===== src/rtl/id_ex_alu_issue_pkg.sv =====
// Shared ALU encodings, opcode/funct constants and control-word types for the
// ID/EX issue stage; the ALU itself decodes the same encodings.
package id_ex_alu_issue_pkg;

  localparam int XLEN = 32;

  typedef enum logic [1:0] {
    TYPE_SHIFT = 2'b00,
    TYPE_SLT   = 2'b01,
    TYPE_ARITH = 2'b10,
    TYPE_LOGIC = 2'b11
  } op_type_e;

  typedef enum logic [1:0] {
    SHIFT_SLL = 2'b00,
    SHIFT_SRL = 2'b01,
    SHIFT_SRA = 2'b10,
    SHIFT_ROR = 2'b11
  } shift_op_e;

  typedef enum logic [1:0] {
    LOGIC_AND = 2'b00,
    LOGIC_OR  = 2'b01,
    LOGIC_XOR = 2'b10,
    LOGIC_NOR = 2'b11
  } logic_op_e;

  typedef enum logic [1:0] {
    A_ZERO,
    A_RS,
    A_SHAMT
  } a_sel_e;

  typedef enum logic [2:0] {
    B_ZERO,
    B_RT,
    B_SEXT,
    B_ZEXT,
    B_LUI
  } b_sel_e;

  typedef struct packed {
    logic      signed_op;
    op_type_e  op_type;
    shift_op_e shift_op;
    logic      arith_sub;
    logic_op_e logic_op;
    logic      illegal;
  } alu_ctrl_t;

  localparam logic [5:0] OP_RTYPE = 6'h00;
  localparam logic [5:0] OP_ADDI  = 6'h08;
  localparam logic [5:0] OP_ADDIU = 6'h09;
  localparam logic [5:0] OP_SLTI  = 6'h0A;
  localparam logic [5:0] OP_SLTIU = 6'h0B;
  localparam logic [5:0] OP_ANDI  = 6'h0C;
  localparam logic [5:0] OP_ORI   = 6'h0D;
  localparam logic [5:0] OP_XORI  = 6'h0E;
  localparam logic [5:0] OP_LUI   = 6'h0F;

  localparam logic [5:0] FN_SLL  = 6'h00;
  localparam logic [5:0] FN_SRL  = 6'h02;
  localparam logic [5:0] FN_SRA  = 6'h03;
  localparam logic [5:0] FN_SLLV = 6'h04;
  localparam logic [5:0] FN_SRLV = 6'h06;
  localparam logic [5:0] FN_SRAV = 6'h07;
  localparam logic [5:0] FN_ADD  = 6'h20;
  localparam logic [5:0] FN_ADDU = 6'h21;
  localparam logic [5:0] FN_SUB  = 6'h22;
  localparam logic [5:0] FN_SUBU = 6'h23;
  localparam logic [5:0] FN_AND  = 6'h24;
  localparam logic [5:0] FN_OR   = 6'h25;
  localparam logic [5:0] FN_XOR  = 6'h26;
  localparam logic [5:0] FN_NOR  = 6'h27;
  localparam logic [5:0] FN_SLT  = 6'h2A;
  localparam logic [5:0] FN_SLTU = 6'h2B;

  // Unsigned add with every unused field zero; also the shape of an illegal op.
  function automatic alu_ctrl_t ctrl_default();
    alu_ctrl_t c;
    c.signed_op = 1'b0;
    c.op_type   = TYPE_ARITH;
    c.shift_op  = SHIFT_SLL;
    c.arith_sub = 1'b0;
    c.logic_op  = LOGIC_AND;
    c.illegal   = 1'b0;
    return c;
  endfunction

endpackage


===== src/rtl/id_ex_alu_issue_if.sv =====
// Handshake and operand bundle between decode, the ID/EX issue stage and the ALU.
interface id_ex_alu_issue_if;
  import id_ex_alu_issue_pkg::*;

  logic            valid_in;
  logic            ready_out;
  logic [31:0]     instr_in;
  logic [XLEN-1:0] rs_data_in;
  logic [XLEN-1:0] rt_data_in;
  logic            fwd_en_in;
  logic [4:0]      fwd_reg_in;
  logic [XLEN-1:0] fwd_data_in;
  logic            flush_in;
  logic            valid_out;
  logic            ready_in;
  logic [XLEN-1:0] a_out;
  logic [XLEN-1:0] b_out;
  logic            signed_operation_out;
  logic [1:0]      type_of_operation_out;
  logic [1:0]      shift_operation_out;
  logic            arithmetic_operation_out;
  logic [1:0]      logical_operation_out;
  logic            illegal_out;

  modport master (
    output valid_in, instr_in, rs_data_in, rt_data_in, fwd_en_in, fwd_reg_in,
           fwd_data_in, flush_in, ready_in,
    input  ready_out, valid_out, a_out, b_out, signed_operation_out,
           type_of_operation_out, shift_operation_out, arithmetic_operation_out,
           logical_operation_out, illegal_out
  );

  modport slave (
    input  valid_in, instr_in, rs_data_in, rt_data_in, fwd_en_in, fwd_reg_in,
           fwd_data_in, flush_in, ready_in,
    output ready_out, valid_out, a_out, b_out, signed_operation_out,
           type_of_operation_out, shift_operation_out, arithmetic_operation_out,
           logical_operation_out, illegal_out
  );
endinterface


===== src/rtl/id_ex_alu_issue_alu_ctrl_decode.sv =====
// Pure combinational opcode/funct decode into ALU control fields plus the
// a/b operand source selects used by the issue stage.
module alu_ctrl_decode
  import id_ex_alu_issue_pkg::*;
(
  input  logic [5:0] opcode,
  input  logic [5:0] funct,
  input  logic       rot_imm_bit,
  input  logic       rot_var_bit,
  output alu_ctrl_t  ctrl,
  output a_sel_e     a_sel,
  output b_sel_e     b_sel
);

  always_comb begin
    ctrl  = ctrl_default();
    a_sel = A_ZERO;
    b_sel = B_ZERO;

    case (opcode)
      OP_RTYPE: begin
        a_sel = A_RS;
        b_sel = B_RT;
        case (funct)
          FN_SLL, FN_SRL, FN_SRA, FN_SLLV, FN_SRLV, FN_SRAV: begin
            ctrl.op_type = TYPE_SHIFT;
            if (funct == FN_SLL || funct == FN_SRL || funct == FN_SRA)
              a_sel = A_SHAMT;
            // SRL/SRLV reuse a spare encoding bit to select rotate-right.
            if (funct == FN_SRL)
              ctrl.shift_op = rot_imm_bit ? SHIFT_ROR : SHIFT_SRL;
            else if (funct == FN_SRLV)
              ctrl.shift_op = rot_var_bit ? SHIFT_ROR : SHIFT_SRL;
            else if (funct == FN_SRA || funct == FN_SRAV)
              ctrl.shift_op = SHIFT_SRA;
            else
              ctrl.shift_op = SHIFT_SLL;
          end
          FN_ADD:  ctrl.signed_op = 1'b1;
          FN_ADDU: ;
          FN_SUB: begin
            ctrl.signed_op = 1'b1;
            ctrl.arith_sub = 1'b1;
          end
          FN_SUBU: ctrl.arith_sub = 1'b1;
          FN_AND, FN_OR, FN_XOR, FN_NOR: begin
            ctrl.op_type  = TYPE_LOGIC;
            ctrl.logic_op = logic_op_e'(funct[1:0]);
          end
          FN_SLT, FN_SLTU: begin
            ctrl.op_type   = TYPE_SLT;
            ctrl.arith_sub = 1'b1;
            ctrl.signed_op = (funct == FN_SLT);
          end
          default: begin
            ctrl.illegal = 1'b1;
            a_sel        = A_ZERO;
            b_sel        = B_ZERO;
          end
        endcase
      end
      OP_ADDI, OP_ADDIU: begin
        a_sel          = A_RS;
        b_sel          = B_SEXT;
        ctrl.signed_op = (opcode == OP_ADDI);
      end
      OP_SLTI, OP_SLTIU: begin
        a_sel          = A_RS;
        b_sel          = B_SEXT;
        ctrl.op_type   = TYPE_SLT;
        ctrl.arith_sub = 1'b1;
        ctrl.signed_op = (opcode == OP_SLTI);
      end
      OP_ANDI, OP_ORI, OP_XORI: begin
        a_sel         = A_RS;
        b_sel         = B_ZEXT;
        ctrl.op_type  = TYPE_LOGIC;
        ctrl.logic_op = logic_op_e'(opcode[1:0]);
      end
      OP_LUI: b_sel = B_LUI;
      default: ctrl.illegal = 1'b1;
    endcase
  end

endmodule


===== src/rtl/id_ex_alu_issue.sv =====
// ID/EX issue stage: forwarding, operand build and a one-entry valid/ready
// register whose outputs feed the ALU inputs directly.
module id_ex_alu_issue
  import id_ex_alu_issue_pkg::*;
#(
  parameter int              DATA_W    = 32,
  parameter logic [DATA_W-1:0] RESET_VAL = '0
) (
  input logic             clk_in,
  input logic             rst_n_in,
  id_ex_alu_issue_if.slave bus
);

  logic [1:0]        rst_sync;
  logic              rst_n;
  logic [4:0]        rs_idx;
  logic [4:0]        rt_idx;
  logic [15:0]       imm;
  logic [DATA_W-1:0] rs_eff;
  logic [DATA_W-1:0] rt_eff;
  logic [DATA_W-1:0] a_next;
  logic [DATA_W-1:0] b_next;
  alu_ctrl_t         ctrl_next;
  a_sel_e            a_sel;
  b_sel_e            b_sel;
  logic              load;

  logic              valid_q;
  logic [DATA_W-1:0] a_q;
  logic [DATA_W-1:0] b_q;
  alu_ctrl_t         ctrl_q;

  // Reset asserts immediately but releases two clocks after rst_n_in rises.
  always_ff @(posedge clk_in or negedge rst_n_in) begin
    if (!rst_n_in)
      rst_sync <= 2'b00;
    else
      rst_sync <= {rst_sync[0], 1'b1};
  end
  assign rst_n = rst_sync[1];

  assign rs_idx = bus.instr_in[25:21];
  assign rt_idx = bus.instr_in[20:16];
  assign imm    = bus.instr_in[15:0];

  alu_ctrl_decode u_decode (
    .opcode      (bus.instr_in[31:26]),
    .funct       (bus.instr_in[5:0]),
    .rot_imm_bit (bus.instr_in[21]),
    .rot_var_bit (bus.instr_in[6]),
    .ctrl        (ctrl_next),
    .a_sel       (a_sel),
    .b_sel       (b_sel)
  );

  // Register 0 is hardwired zero, so it is never a forwarding target.
  always_comb begin
    rs_eff = bus.rs_data_in;
    rt_eff = bus.rt_data_in;
    if (bus.fwd_en_in && bus.fwd_reg_in == rs_idx && rs_idx != 5'd0)
      rs_eff = bus.fwd_data_in;
    if (bus.fwd_en_in && bus.fwd_reg_in == rt_idx && rt_idx != 5'd0)
      rt_eff = bus.fwd_data_in;
  end

  always_comb begin
    a_next = '0;
    b_next = '0;
    case (a_sel)
      A_RS:    a_next = rs_eff;
      A_SHAMT: a_next = DATA_W'(bus.instr_in[10:6]);
      default: a_next = '0;
    endcase
    case (b_sel)
      B_RT:    b_next = rt_eff;
      B_SEXT:  b_next = DATA_W'({{16{imm[15]}}, imm});
      B_ZEXT:  b_next = DATA_W'({16'h0000, imm});
      B_LUI:   b_next = DATA_W'({imm, 16'h0000});
      default: b_next = '0;
    endcase
  end

  assign bus.ready_out = !valid_q || bus.ready_in;
  assign load          = bus.valid_in && bus.ready_out;

  // Flush beats load; a drain without a new load only clears valid.
  always_ff @(posedge clk_in or negedge rst_n) begin
    if (!rst_n) begin
      valid_q <= 1'b0;
      a_q     <= RESET_VAL;
      b_q     <= RESET_VAL;
      ctrl_q  <= '0;
    end else if (bus.flush_in) begin
      valid_q <= 1'b0;
    end else if (load) begin
      valid_q <= 1'b1;
      a_q     <= a_next;
      b_q     <= b_next;
      ctrl_q  <= ctrl_next;
    end else if (bus.ready_in) begin
      valid_q <= 1'b0;
    end
  end

  assign bus.valid_out                = valid_q;
  assign bus.a_out                    = a_q;
  assign bus.b_out                    = b_q;
  assign bus.signed_operation_out     = ctrl_q.signed_op;
  assign bus.type_of_operation_out    = ctrl_q.op_type;
  assign bus.shift_operation_out      = ctrl_q.shift_op;
  assign bus.arithmetic_operation_out = ctrl_q.arith_sub;
  assign bus.logical_operation_out    = ctrl_q.logic_op;
  assign bus.illegal_out              = ctrl_q.illegal;

endmodule


===== src/flat_wrapper.sv =====
// flat-port wrapper written by rule: the top's interface ports become plain ports
module id_ex_alu_issue_flat import id_ex_alu_issue_pkg::*;
#(
  parameter int              DATA_W    = 32,
  parameter logic [DATA_W-1:0] RESET_VAL = '0
)
  (clk_in, rst_n_in, bus_valid_in, bus_instr_in, bus_rs_data_in, bus_rt_data_in, bus_fwd_en_in, bus_fwd_reg_in, bus_fwd_data_in, bus_flush_in, bus_ready_in, bus_ready_out, bus_valid_out, bus_a_out, bus_b_out, bus_signed_operation_out, bus_type_of_operation_out, bus_shift_operation_out, bus_arithmetic_operation_out, bus_logical_operation_out, bus_illegal_out);
  id_ex_alu_issue_if bus_i ();
  input logic clk_in;
  input logic rst_n_in;
  input wire logic [$bits(bus_i.valid_in)-1:0] bus_valid_in;
  input wire logic [$bits(bus_i.instr_in)-1:0] bus_instr_in;
  input wire logic [$bits(bus_i.rs_data_in)-1:0] bus_rs_data_in;
  input wire logic [$bits(bus_i.rt_data_in)-1:0] bus_rt_data_in;
  input wire logic [$bits(bus_i.fwd_en_in)-1:0] bus_fwd_en_in;
  input wire logic [$bits(bus_i.fwd_reg_in)-1:0] bus_fwd_reg_in;
  input wire logic [$bits(bus_i.fwd_data_in)-1:0] bus_fwd_data_in;
  input wire logic [$bits(bus_i.flush_in)-1:0] bus_flush_in;
  input wire logic [$bits(bus_i.ready_in)-1:0] bus_ready_in;
  output wire logic [$bits(bus_i.ready_out)-1:0] bus_ready_out;
  output wire logic [$bits(bus_i.valid_out)-1:0] bus_valid_out;
  output wire logic [$bits(bus_i.a_out)-1:0] bus_a_out;
  output wire logic [$bits(bus_i.b_out)-1:0] bus_b_out;
  output wire logic [$bits(bus_i.signed_operation_out)-1:0] bus_signed_operation_out;
  output wire logic [$bits(bus_i.type_of_operation_out)-1:0] bus_type_of_operation_out;
  output wire logic [$bits(bus_i.shift_operation_out)-1:0] bus_shift_operation_out;
  output wire logic [$bits(bus_i.arithmetic_operation_out)-1:0] bus_arithmetic_operation_out;
  output wire logic [$bits(bus_i.logical_operation_out)-1:0] bus_logical_operation_out;
  output wire logic [$bits(bus_i.illegal_out)-1:0] bus_illegal_out;
  assign bus_i.valid_in = bus_valid_in;
  assign bus_i.instr_in = bus_instr_in;
  assign bus_i.rs_data_in = bus_rs_data_in;
  assign bus_i.rt_data_in = bus_rt_data_in;
  assign bus_i.fwd_en_in = bus_fwd_en_in;
  assign bus_i.fwd_reg_in = bus_fwd_reg_in;
  assign bus_i.fwd_data_in = bus_fwd_data_in;
  assign bus_i.flush_in = bus_flush_in;
  assign bus_i.ready_in = bus_ready_in;
  assign bus_ready_out = bus_i.ready_out;
  assign bus_valid_out = bus_i.valid_out;
  assign bus_a_out = bus_i.a_out;
  assign bus_b_out = bus_i.b_out;
  assign bus_signed_operation_out = bus_i.signed_operation_out;
  assign bus_type_of_operation_out = bus_i.type_of_operation_out;
  assign bus_shift_operation_out = bus_i.shift_operation_out;
  assign bus_arithmetic_operation_out = bus_i.arithmetic_operation_out;
  assign bus_logical_operation_out = bus_i.logical_operation_out;
  assign bus_illegal_out = bus_i.illegal_out;
  id_ex_alu_issue #(.DATA_W(DATA_W), .RESET_VAL(RESET_VAL)) u_core (.clk_in(clk_in), .rst_n_in(rst_n_in), .bus(bus_i));
endmodule

===== config.mk =====
export PLATFORM = ihp-sg13g2
export DESIGN_NAME = id_ex_alu_issue_flat
export DESIGN_NICKNAME = d
export VERILOG_FILES = /design/src/rtl/id_ex_alu_issue_pkg.sv /design/src/rtl/id_ex_alu_issue_if.sv /design/src/rtl/id_ex_alu_issue_alu_ctrl_decode.sv /design/src/rtl/id_ex_alu_issue.sv /design/src/flat_wrapper.sv
export SDC_FILE = /design/constraint.sdc
export NUM_CORES = 1
export LEC_CHECK = 0
export BUFFER_PORTS_ARGS = -buffer_cell sg13g2_buf_2
export CAP_MARGIN = 20
export CORE_MARGIN = 20
export CORE_UTILIZATION = 56
export CTS_BUF_LIST = sg13g2_buf_4 sg13g2_buf_8
export CTS_CLUSTER_DIAMETER = 200
export CTS_CLUSTER_SIZE = 8
export DETAILED_ROUTE_END_ITERATION = 12
export GPL_TIMING_DRIVEN = 0
export PLACE_DENSITY = 0.95
export SLEW_MARGIN = 25
export SYNTH_ARGS = -nofsm -noshare
export SYNTH_HDL_FRONTEND = slang
export SYNTH_HIERARCHICAL = 1
export SYNTH_SLANG_ARGS = --single-unit

===== constraint.sdc =====
create_clock -name clk_in -period 3 [get_ports clk_in]
set_input_delay 0.3 -clock clk_in [delete_from_list [all_inputs] [get_ports clk_in]]
set_output_delay 0.3 -clock clk_in [all_outputs]
set_load 0.005 [all_outputs]

==> reports/qor.yml, run 1 <==
status:
  status: "complete, but fails checks"
  violations: "max-fanout violations"
place:
  hpwlAfterDp_um: 21710
  placedInstanceArea_sq_mm: 0.01090
  port_buffers: 213
  place_inst: 759
  gp_congestion: 0.6056
synth:
  synth_seq_area_share_pct: 42.82
  synth_cells: 509
  synth_area_sq_mm: 0.008695
  yosysWarnings: 5
  avgSynthCellArea_sq_um: 17.08
  ys_ff_latch: 76
  ys_types: 34
  synth_top_area_share_pct: 42.82
  netlist_top_cells_area: "dfrbpq_1 (43%), mux2_1 (15%), a21o_1 (9.3%), nor2_1 (8.8%), a21oi_1 (4.3%)"
  synth.largest_area_cell: "dfrbpq_1"
  synth_fp_nets: 648
critical_path:
  cp-end-kind: "register"
  worstSetupPathType: "in2reg"
  cp.arrival_ns: 2.20
  critical_path.max_fanout: 8
  start_kind: "input port"
  cp.required_ns: 3.22
cts:
  clock_sinks: 76
  post_cts_resized: 0
  cts_tree: "done"
  clkLatencyLatePin_ns: 0.33
  htreeDepth: 4
  ctsHoldBuffers: 0
  cts-root-buf: "buf_4"
  cts.path.max_buffers: 2
  numCtsBuffers: 17
  postCtsSetupBuffers: 0
  clk_pin_slew_worst_paths_ns: 0.03
sta:
  drv_fanout: 1
  period_share_pct: 66.29
  finalSetupViolCount: 0
  relSlewSlack_pct: 87.84
  slew_violations: 0
  hold_viol: 0
  finClkSkew_ns: 0.002531
  tightest_slew_ns: 0.3049
  rsz0062_at_grt: "false"
  fin_crit_ns: 1.989
  max_freq_ghz: 0.5028
  tns_ns: 0
routing:
  first_iter_violations: 340
  viasPerCell: 6.322
  firstDrtPassIters: 4
  drc: 0
  wl_per_cell_um: 32.88
  wirelength_um: 25650
  via_count: 4931
  ant_nets: 0
finish:
  layout_commonest_cell: "buf_2"
  fin_area_sq_mm: 0.01131
  layout_common_cells: "buf_2 (221), nor2_1 (105), dfrbpq_1 (76), mux2_1 (71), a21o_1 (64)"
  drive_above_1_share_pct: 33.72
  instances_no_fill: 780
  nNetsFinal: 917
  fillers: 635
  areaGrowthSynthToFinish_pct: 30.07
  diodes: 0
power_and_ir_drop:
  ir_drop_mv: 3.136
  power_density_mw_per_mm2: 230.9
  p_leak_nw: 328.0
die:
  die-width_um: 164.6
  die_area_sq_mm: 0.02709
  start_util_pct: 57.82
  die_height_um: 164.6
  core_sq_mm: 0.01504
  io_pins: 214
  rows: 32
  n_tap_cell: 0
grt:
  grtUsageTotal_pct: 12.52
  grt_pass1_vias: 4875
  grt_first_pass_wirelength_um: 36810
  antenna_found_initial: 0
  gr-total-overflow: 0
  grt_start_max_net_pins: 17
worst_hold_path:
  hp-class: "in2reg"
flow_run:
  drv_cap: 0
synth_stat cells, drive strengths merged:
cell    count
nor3        5
and4        2
xor2        6
o21ai      12
tiehi       1
inv         9
nor4        3
nand2b      5
nor2      105
xnor2       2
dfrbpq     76
nand2      25
mux2       73
nand4       2
and3        1
or4         1
buf        29
a21oi      42
nor2b       5
or2         3
and2       31
nand3b      4
nand3       3
a21o       64
cells by family after synthesis:
kind of cell | after synthesis | synth area share [%]
flip-flops | 76 | 42.82
XOR/XNOR | 8 | 1.336
buffers and inverters | 38 | 6.490
other | 1 | 0.08347
multiplexers | 73 | 15.28
AND/OR/NAND/NOR | 195 | 18.95
AO/OA/AOI/OAI | 118 | 15.05
power by group:
group | total, mW | internal (mW) | switching, mW
logic | 0.416 | 0.212 | 0.204
clock network | 0.679 | 0.406 | 0.273
registers | 1.52 | 1.48 | 0.0335
per-layer routing:
| metal | GRT usage [%] | vias to the layer above | routed length (um) | part of all wire [%] |
|---|---|---|---|---|
| Metal5 | 0 | - | 2 | 0.0078 |
| Metal4 | 1.003 | 2 | 1764 | 6.9 |
| Metal3 | 18.03 | 260 | 10420 | 41 |
| Metal2 | 32.93 | 2335 | 13460 | 52 |
| Metal1 | - | 2334 | - | - |
layout make-up:
class	instances	area, sq um	share of cell area [%]
clock inverters	4	21.77	0.1925
flip-flops and latches	76	3723	32.92
repair buffers	250	2201	19.46
tie cells	1	7.258	0.06417
multi-input cells	394	4400	38.91
clock buffers	17	391.9	3.465
inverters	9	48.99	0.4332
plain buffers	29	515.3	4.556
per-stage QoR:
stage	setup WS [ns]	utilization, %	hold slack, ns	total power, mW
detailed placement	0.7073	72.45	0.1993	1.937
global placement	0.9248	70.67	0.1876	1.910
global route	0.8963	75.21	0.06406	2.691
CTS	1.048	75.21	0.07683	2.612
finish	1.011	75.21	0.09031	2.611
floorplan	1.365	-	0.1836	1.714
worst paths after layout:
path,startpoint,endpoint,slack (ns),cells past startpoint
max reg2reg,u_core/bus.valid_out$_DFFE_PN0P_,u_core/bus.b_out[9]$_DFFE_PN0P_,1.62,9
max in group asynchronous,u_core/rst_sync[1]$_DFF_PN0_,u_core/bus.b_out[2]$_DFFE_PN0P_,1.74,4
min reg2reg,u_core/rst_sync[0]$_DFF_PN0_,u_core/rst_sync[1]$_DFF_PN0_,0.21,0
min in group asynchronous,rst_n_in,u_core/rst_sync[0]$_DFF_PN0_,0.15,1
min,bus_flush_in,u_core/bus.valid_out$_DFFE_PN0P_,0.09,2
max,bus_instr_in[28],u_core/bus.a_out[27]$_DFFE_PN0P_,1.01,12
worst max-delay path, cell delays in order:
cell and delay (ns):
buf_2 0.09, or4_1 0.20, nor4_2 0.25, nand2_1 0.11, o21ai_1 0.15, nand2b_1 0.22
nor2_1 0.10, buf_2 0.11, buf_1 0.20, buf_2 0.15, buf_1 0.17, a21o_1 0.15
flip-flops by register name, summed over array words and instances, names as in the netlist:
register / count
u_core/bus.type_of_operation_out: 2
u_core/bus.valid_out: 1
u_core/bus.b_out: 32
u_core/bus.illegal_out: 1
u_core/bus.shift_operation_out: 2
u_core/bus.signed_operation_out: 1
u_core/rst_sync: 2
u_core/bus.arithmetic_operation_out: 1
u_core/bus.logical_operation_out: 2
u_core/bus.a_out: 32
Power figures use the tool's default switching activity.
==> inputs of run 2 (changes only) <==
--- a/config.mk
+++ b/config.mk
@@ -8,13 +8,13 @@
 export BUFFER_PORTS_ARGS = -buffer_cell sg13g2_buf_2
 export CAP_MARGIN = 20
 export CORE_MARGIN = 20
-export CORE_UTILIZATION = 56
+export CORE_UTILIZATION = 47
 export CTS_BUF_LIST = sg13g2_buf_4 sg13g2_buf_8
 export CTS_CLUSTER_DIAMETER = 200
 export CTS_CLUSTER_SIZE = 8
 export DETAILED_ROUTE_END_ITERATION = 12
 export GPL_TIMING_DRIVEN = 0
-export PLACE_DENSITY = 0.95
+export PLACE_DENSITY = 0.87
 export SLEW_MARGIN = 25
 export SYNTH_ARGS = -nofsm -noshare
 export SYNTH_HDL_FRONTEND = slang
==> constraint.sdc (replaced) <==
create_clock -name clk_in -period 1.7 [get_ports clk_in]
set_input_delay 0.17 -clock clk_in [delete_from_list [all_inputs] [get_ports clk_in]]
set_output_delay 0.17 -clock clk_in [all_outputs]
set_load 0.005 [all_outputs]
==> run 2 against run 1 <==
Critical endpoint is now u_core/bus.b_out[28]$_DFFE_PN0P_; total power rose by 77%; combinational power rose by 76%; the flow still finishes with violations (max-fanout violations); sequential power rose by 76%.
==> reports/qor.yml, run 2 (synthesis gave the netlist of run 1 again) <==
grt:
  antenna_found_initial: 0
  grtUsageTotal_pct: 11.19
  gr-total-overflow: 0
  grt_start_max_net_pins: 17
  grt_first_pass_wirelength_um: 37860
  grt_pass1_vias: 5021
cts:
  cts_tree: "done"
  clkLatencyLatePin_ns: 0.34
  clock_sinks: 76
  clk_pin_slew_worst_paths_ns: 0.04
  numCtsBuffers: 17
  cts.path.max_buffers: 2
  htreeDepth: 4
  cts-root-buf: "buf_4"
die:
  die_area_sq_mm: 0.03098
  rows: 35
  die_height_um: 176.0
  io_pins: 214
  start_util_pct: 48.38
  die-width_um: 176.0
  core_sq_mm: 0.01797
  n_tap_cell: 0
status:
  status: "complete, but fails checks"
  violations: "max-fanout violations"
critical_path:
  cpMostUsedCell: "buf_1"
  cpPeakStageDelay_ns: 0.21
  rrSetupSlack_ns: 0.29
  rr_worst_depth: 8
  crit_end: "u_core/bus.b_out[28]$_DFFE_PN0P_"
  r2r_end: "u_core/bus.a_out[27]$_DFFE_PN0P_"
  worstPathCellList: "buf_2 -> or4_1 -> nor4_2 -> buf_2 -> nand3b_1 -> o21ai_1 -> nand3b_1 -> buf_1 -> buf_1 -> buf_1 -> nor2_1 -> a21o_1"
  critPathLaunch: "bus_instr_in[28]"
  critical_path.max_fanout: 8
  cp-end-kind: "register"
  worstSetupPathType: "in2reg"
  start_kind: "input port"
  critical_path.slowest_cell: "or4_1"
  r2r-start: "u_core/bus.valid_out$_DFFE_PN0P_"
  cp.required_ns: 1.92
  cp.arrival_ns: 1.85
sta:
  slew_violations: 0
  fin_crit_ns: 1.632
  hold_viol: 0
  finalSetupViolCount: 0
  hold_slack_ns: 0.1025
  period_share_pct: 96.00
  rsz0062_at_grt: "false"
  drv_fanout: 1
  tightest_slew_ns: 0.2767
  fin_ws_ns: 0.06808
  tns_ns: 0
  max_freq_ghz: 0.6128
  relSlewSlack_pct: 88.96
  finClkSkew_ns: 0.003871
routing:
  drc: 0
  viasPerCell: 6.204
  first_iter_violations: 310
  ant_nets: 0
  firstDrtPassIters: 5
  wirelength_um: 25990
  wl_per_cell_um: 33.10
  via_count: 4870
place:
  port_buffers: 213
  gp_congestion: 0.5972
  place_inst: 759
  hpwlAfterDp_um: 21880
  placedInstanceArea_sq_mm: 0.01090
  placement.setup.worst_slack_ns: -0.4993
finish:
  areaGrowthSynthToFinish_pct: 30.86
  diodes: 0
  instances_no_fill: 785
  fin_util_pct: 63.31
  fin_area_sq_mm: 0.01138
  layout_common_cells: "buf_2 (224), nor2_1 (105), dfrbpq_1 (76), mux2_1 (71), a21o_1 (64)"
  nNetsFinal: 922
  fillers: 896
  layout_commonest_cell: "buf_2"
  drive_above_1_share_pct: 33.89
power_and_ir_drop:
  power.total_mw: 4.609
  power_density_mw_per_mm2: 405.1
  p_leak_nw: 498.2
  ir_drop_mv: 5.904
worst_hold_path:
  hp-class: "in2reg"
flow_run:
  drv_cap: 0
[run 2: final cells by class]
| type | instances | area [sq um] | area share (%) |
|---|---|---|---|
| Buffer | 29 | 515.3 | 4.529 |
| Clock buffer | 17 | 391.9 | 3.444 |
| Clock inverter | 4 | 21.77 | 0.1914 |
| Inverter | 9 | 48.99 | 0.4306 |
| Multi-Input combinational cell | 394 | 4400 | 38.67 |
| Sequential cell | 76 | 3723 | 32.72 |
| Tie cell | 1 | 7.258 | 0.06379 |
| Timing Repair Buffer | 255 | 2270 | 19.95 |
[run 2: critical path: cells and delay by family]
family,cells,cell delay (ns)
buffers and inverters,5,0.67
AO/OA/AOI/OAI,2,0.26
AND/OR/NAND/NOR,5,0.76
[run 2: worst min-delay path by stage]
stage,from,endpoint,slack (ns),cells past startpoint
final,bus_instr_in[14],u_core/bus.b_out[30]$_DFFE_PN0P_,0.10,4
after global routing,bus_instr_in[14],u_core/bus.b_out[30]$_DFFE_PN0P_,0.07,4
after CTS,bus_instr_in[14],u_core/bus.b_out[30]$_DFFE_PN0P_,0.08,4
after detailed placement,u_core/rst_sync[0]$_DFF_PN0_,u_core/rst_sync[1]$_DFF_PN0_,0.19,0
after global placement,u_core/rst_sync[0]$_DFF_PN0_,u_core/rst_sync[1]$_DFF_PN0_,0.19,0
after floorplan,u_core/rst_sync[0]$_DFF_PN0_,u_core/rst_sync[1]$_DFF_PN0_,0.18,0
[run 2: routing by layer]
layer | GRT usage (%) | share of wire [%] | up-vias | wire, um
Metal1 | - | - | 2345 | -
Metal2 | 28.46 | 52 | 2325 | 13640
Metal3 | 16.76 | 42 | 198 | 10900
Metal4 | 1.056 | 5.5 | 2 | 1436
Metal5 | 0 | 0.050 | - | 13
[run 2: power breakdown]
| group | internal [mW] | switching [mW] | total [mW] |
|---|---|---|---|
| clock | 0.716 | 0.483 | 1.20 |
| combinational | 0.379 | 0.355 | 0.734 |
| sequential | 2.62 | 0.0582 | 2.68 |
[run 2: timing repair]
action,CTS,global route
pin swaps,1,1
gates resized for setup,0,3
cloned,0,0
setup buffers,2,0
hold endpoints to repair,3,0
endpoints found under the setup margin,8,16
hold buffers,3,0
==> inputs of run 3 (changes only) <==
--- a/config.mk
+++ b/config.mk
@@ -7,14 +7,16 @@
 export LEC_CHECK = 0
 export BUFFER_PORTS_ARGS = -buffer_cell sg13g2_buf_2
 export CAP_MARGIN = 20
+export CELL_PAD_IN_SITES_DETAIL_PLACEMENT = 0
+export CELL_PAD_IN_SITES_GLOBAL_PLACEMENT = 2
 export CORE_MARGIN = 20
-export CORE_UTILIZATION = 47
+export CORE_UTILIZATION = 29
 export CTS_BUF_LIST = sg13g2_buf_4 sg13g2_buf_8
 export CTS_CLUSTER_DIAMETER = 200
 export CTS_CLUSTER_SIZE = 8
 export DETAILED_ROUTE_END_ITERATION = 12
 export GPL_TIMING_DRIVEN = 0
-export PLACE_DENSITY = 0.87
+export PLACE_DENSITY = 0.86
 export SLEW_MARGIN = 25
 export SYNTH_ARGS = -nofsm -noshare
 export SYNTH_HDL_FRONTEND = slang
==> constraint.sdc (replaced) <==
create_clock -name clk_in -period 1.7 [get_ports clk_in]
set_input_delay 0.255 -clock clk_in [delete_from_list [all_inputs] [get_ports clk_in]]
set_output_delay 0.255 -clock clk_in [all_outputs]
set_load 0.005 [all_outputs]
==> run 3 against run 2 <==
The flow still finishes with violations (max-fanout violations); non-clock buffer count grew 4; via count is 6.2% lower; sequential power hardly changed; sequential share of layout area shrank 0.22 points; highest routed layer is now Metal4.
==> reports/qor.yml, run 3 (synthesis gave the netlist of run 1 again) <==
routing:
  first_iter_violations: 204
  metal3_length_um: 12390
  viasPerCell: 5.788
  via_count: 4567
  ant_nets: 0
  wl_per_cell_um: 34.61
  drc: 0
  wl_metal4_um: 671
  firstDrtPassIters: 4
  wl_metal2_um: 14250
  wirelength_um: 27310
grt:
  grt_first_pass_wirelength_um: 38970
  grtUsageTotal_pct: 8.022
  antenna_found_initial: 0
  grt_pass1_vias: 5001
  gr-total-overflow: 0
  grt_start_max_net_pins: 17
cts:
  clk_pin_slew_worst_paths_ns: 0.03
  cts_tree: "done"
  cts-root-buf: "buf_8"
  ctsHoldBuffers: 0
  htreeDepth: 4
  clock_sinks: 76
  numCtsBuffers: 17
  cts.path.max_buffers: 2
  clkLatencyLatePin_ns: 0.23
finish:
  drive_above_1_share_pct: 34.85
  fin_area_sq_mm: 0.01145
  nNetsFinal: 926
  layout_common_cells: "buf_2 (227), nor2_1 (105), dfrbpq_1 (76), mux2_1 (71), a21o_1 (64)"
  layout_commonest_cell: "buf_2"
  final-seq-area_sq_mm: 0.003723
  multi_input_area_sq_mm: 0.004405
  diodes: 0
  areaGrowthSynthToFinish_pct: 31.74
  fillers: 1905
critical_path:
  critical_path.slowest_cell: "or4_1"
  cp-end-kind: "register"
  cp.arrival_ns: 1.75
  worstSetupPathType: "in2reg"
  cpPeakStageDelay_ns: 0.21
  cpMostUsedCell: "buf_2"
  critical_path.max_fanout: 8
  cp.required_ns: 1.82
  rrSetupSlack_ns: 0.41
  worstPathCellList: "buf_2 -> or4_1 -> nor4_2 -> buf_2 -> nand3b_1 -> o21ai_1 -> buf_1 -> nor2b_1 -> a21oi_2 -> buf_4 -> buf_2 -> a21oi_1 -> a21o_1"
  start_kind: "input port"
sta:
  hold_slack_ns: 0.1506
  max_freq_ghz: 0.6119
  finClkSkew_ns: 0.004100
  slew_violations: 0
  relSlewSlack_pct: 87.66
  drv_fanout: 1
  tightest_slew_ns: 0.3094
  hold_viol: 0
  period_share_pct: 96.14
  rsz0062_at_grt: "false"
  fin_ws_ns: 0.06569
  fin_crit_ns: 1.634
  finalSetupViolCount: 0
place:
  hpwlAfterDp_um: 23210
  placedInstanceArea_sq_mm: 0.01090
  gp_congestion: 0.5950
  placement.setup.worst_slack_ns: -0.6848
  port_buffers: 213
die:
  io_pins: 214
  rows: 45
  die_height_um: 213.2
  n_tap_cell: 0
  die-width_um: 213.2
  die_area_sq_mm: 0.04543
  start_util_pct: 29.58
  core_sq_mm: 0.02939
worst_hold_path:
  hp-class: "in2reg"
power_and_ir_drop:
  ir_drop_mv: 4.814
  power_density_mw_per_mm2: 405.5
  p_leak_nw: 1186
flow_run:
  drv_cap: 0
status:
  violations: "max-fanout violations"
  status: "complete, but fails checks"
[run 3: changes by cell type in the layout (fill, tap and decap cells not counted)]
cell,delta
buf_2,+3
buf_8,+3
dlygate4sd3_1,-3
buf_4,+2
a21oi_1,-1
a21oi_2,+1
buf_1,-1
[run 3: report_power, final]
group          internal, mW  switching, mW
logic                 0.379          0.356
registers              2.62         0.0567
clock network         0.734          0.499
[run 3: final cells by class]
type                       instances  share of cell area [%]
buffer                            29                   4.530
clock buffer                      17                   3.501
clock inverter                     4                  0.1901
inverter                           9                  0.4277
multi-input combinational        394                   38.46
sequential                        76                   32.50
tie                                1                 0.06336
timing repair buffer             259                   20.32
[run 3: final timing paths]
kind                            depth (start not counted)                               end                             start
worst min register to register                          0      u_core/rst_sync[1]$_DFF_PN0_      u_core/rst_sync[0]$_DFF_PN0_
worst min-delay path                                    2  u_core/bus.valid_out$_DFFE_PN0P_                      bus_flush_in
worst max register to register                          9   u_core/bus.b_out[3]$_DFFE_PN0P_  u_core/bus.valid_out$_DFFE_PN0P_
max in group asynchronous                               3  u_core/bus.a_out[12]$_DFFE_PN0P_      u_core/rst_sync[1]$_DFF_PN0_
worst max-delay path                                   13  u_core/bus.b_out[24]$_DFFE_PN0P_                  bus_instr_in[28]
min in group asynchronous                               1      u_core/rst_sync[0]$_DFF_PN0_                          rst_n_in
[run 3: metrics by stage]
| step | power, mW | TNS, ns | std cells | utilization, % |
|---|---|---|---|---|
| 6_report | 4.645 | 0 | 789 | 38.97 |
| 5_1_grt | 4.835 | 0 | 789 | 38.97 |
| 4_1_cts | 4.680 | 0 | 785 | 38.70 |
| 3_5_place_dp | 3.434 | -20.53 | 759 | 37.07 |
| 3_3_place_gp | 3.409 | -50.15 | 722 | 36.15 |
| 2_1_floorplan | 3.024 | 0 | 509 | - |
[run 3: routing by layer]
layer / global-route usage, % / vias to the layer above / share of wire [%]
Metal5: 0 / - / 0
Metal4: 0.02952 / 0 / 2.5
Metal2: 19.59 / 2127 / 52
Metal3: 13.17 / 78 / 45
Metal1: - / 2362 / -
[run 3: repair_timing]
item	CTS	global route
pin swaps	2	3
setup buffers	5	4
setup endpoints to repair	49	42
resized for setup	8	10
[run 3: worst max-delay path, delay by kind of cell]
family                 cells  cell delay, ns
AND/OR/NAND/NOR            4            0.50
buffers and inverters      5            0.59
AO/OA/AOI/OAI              4            0.41
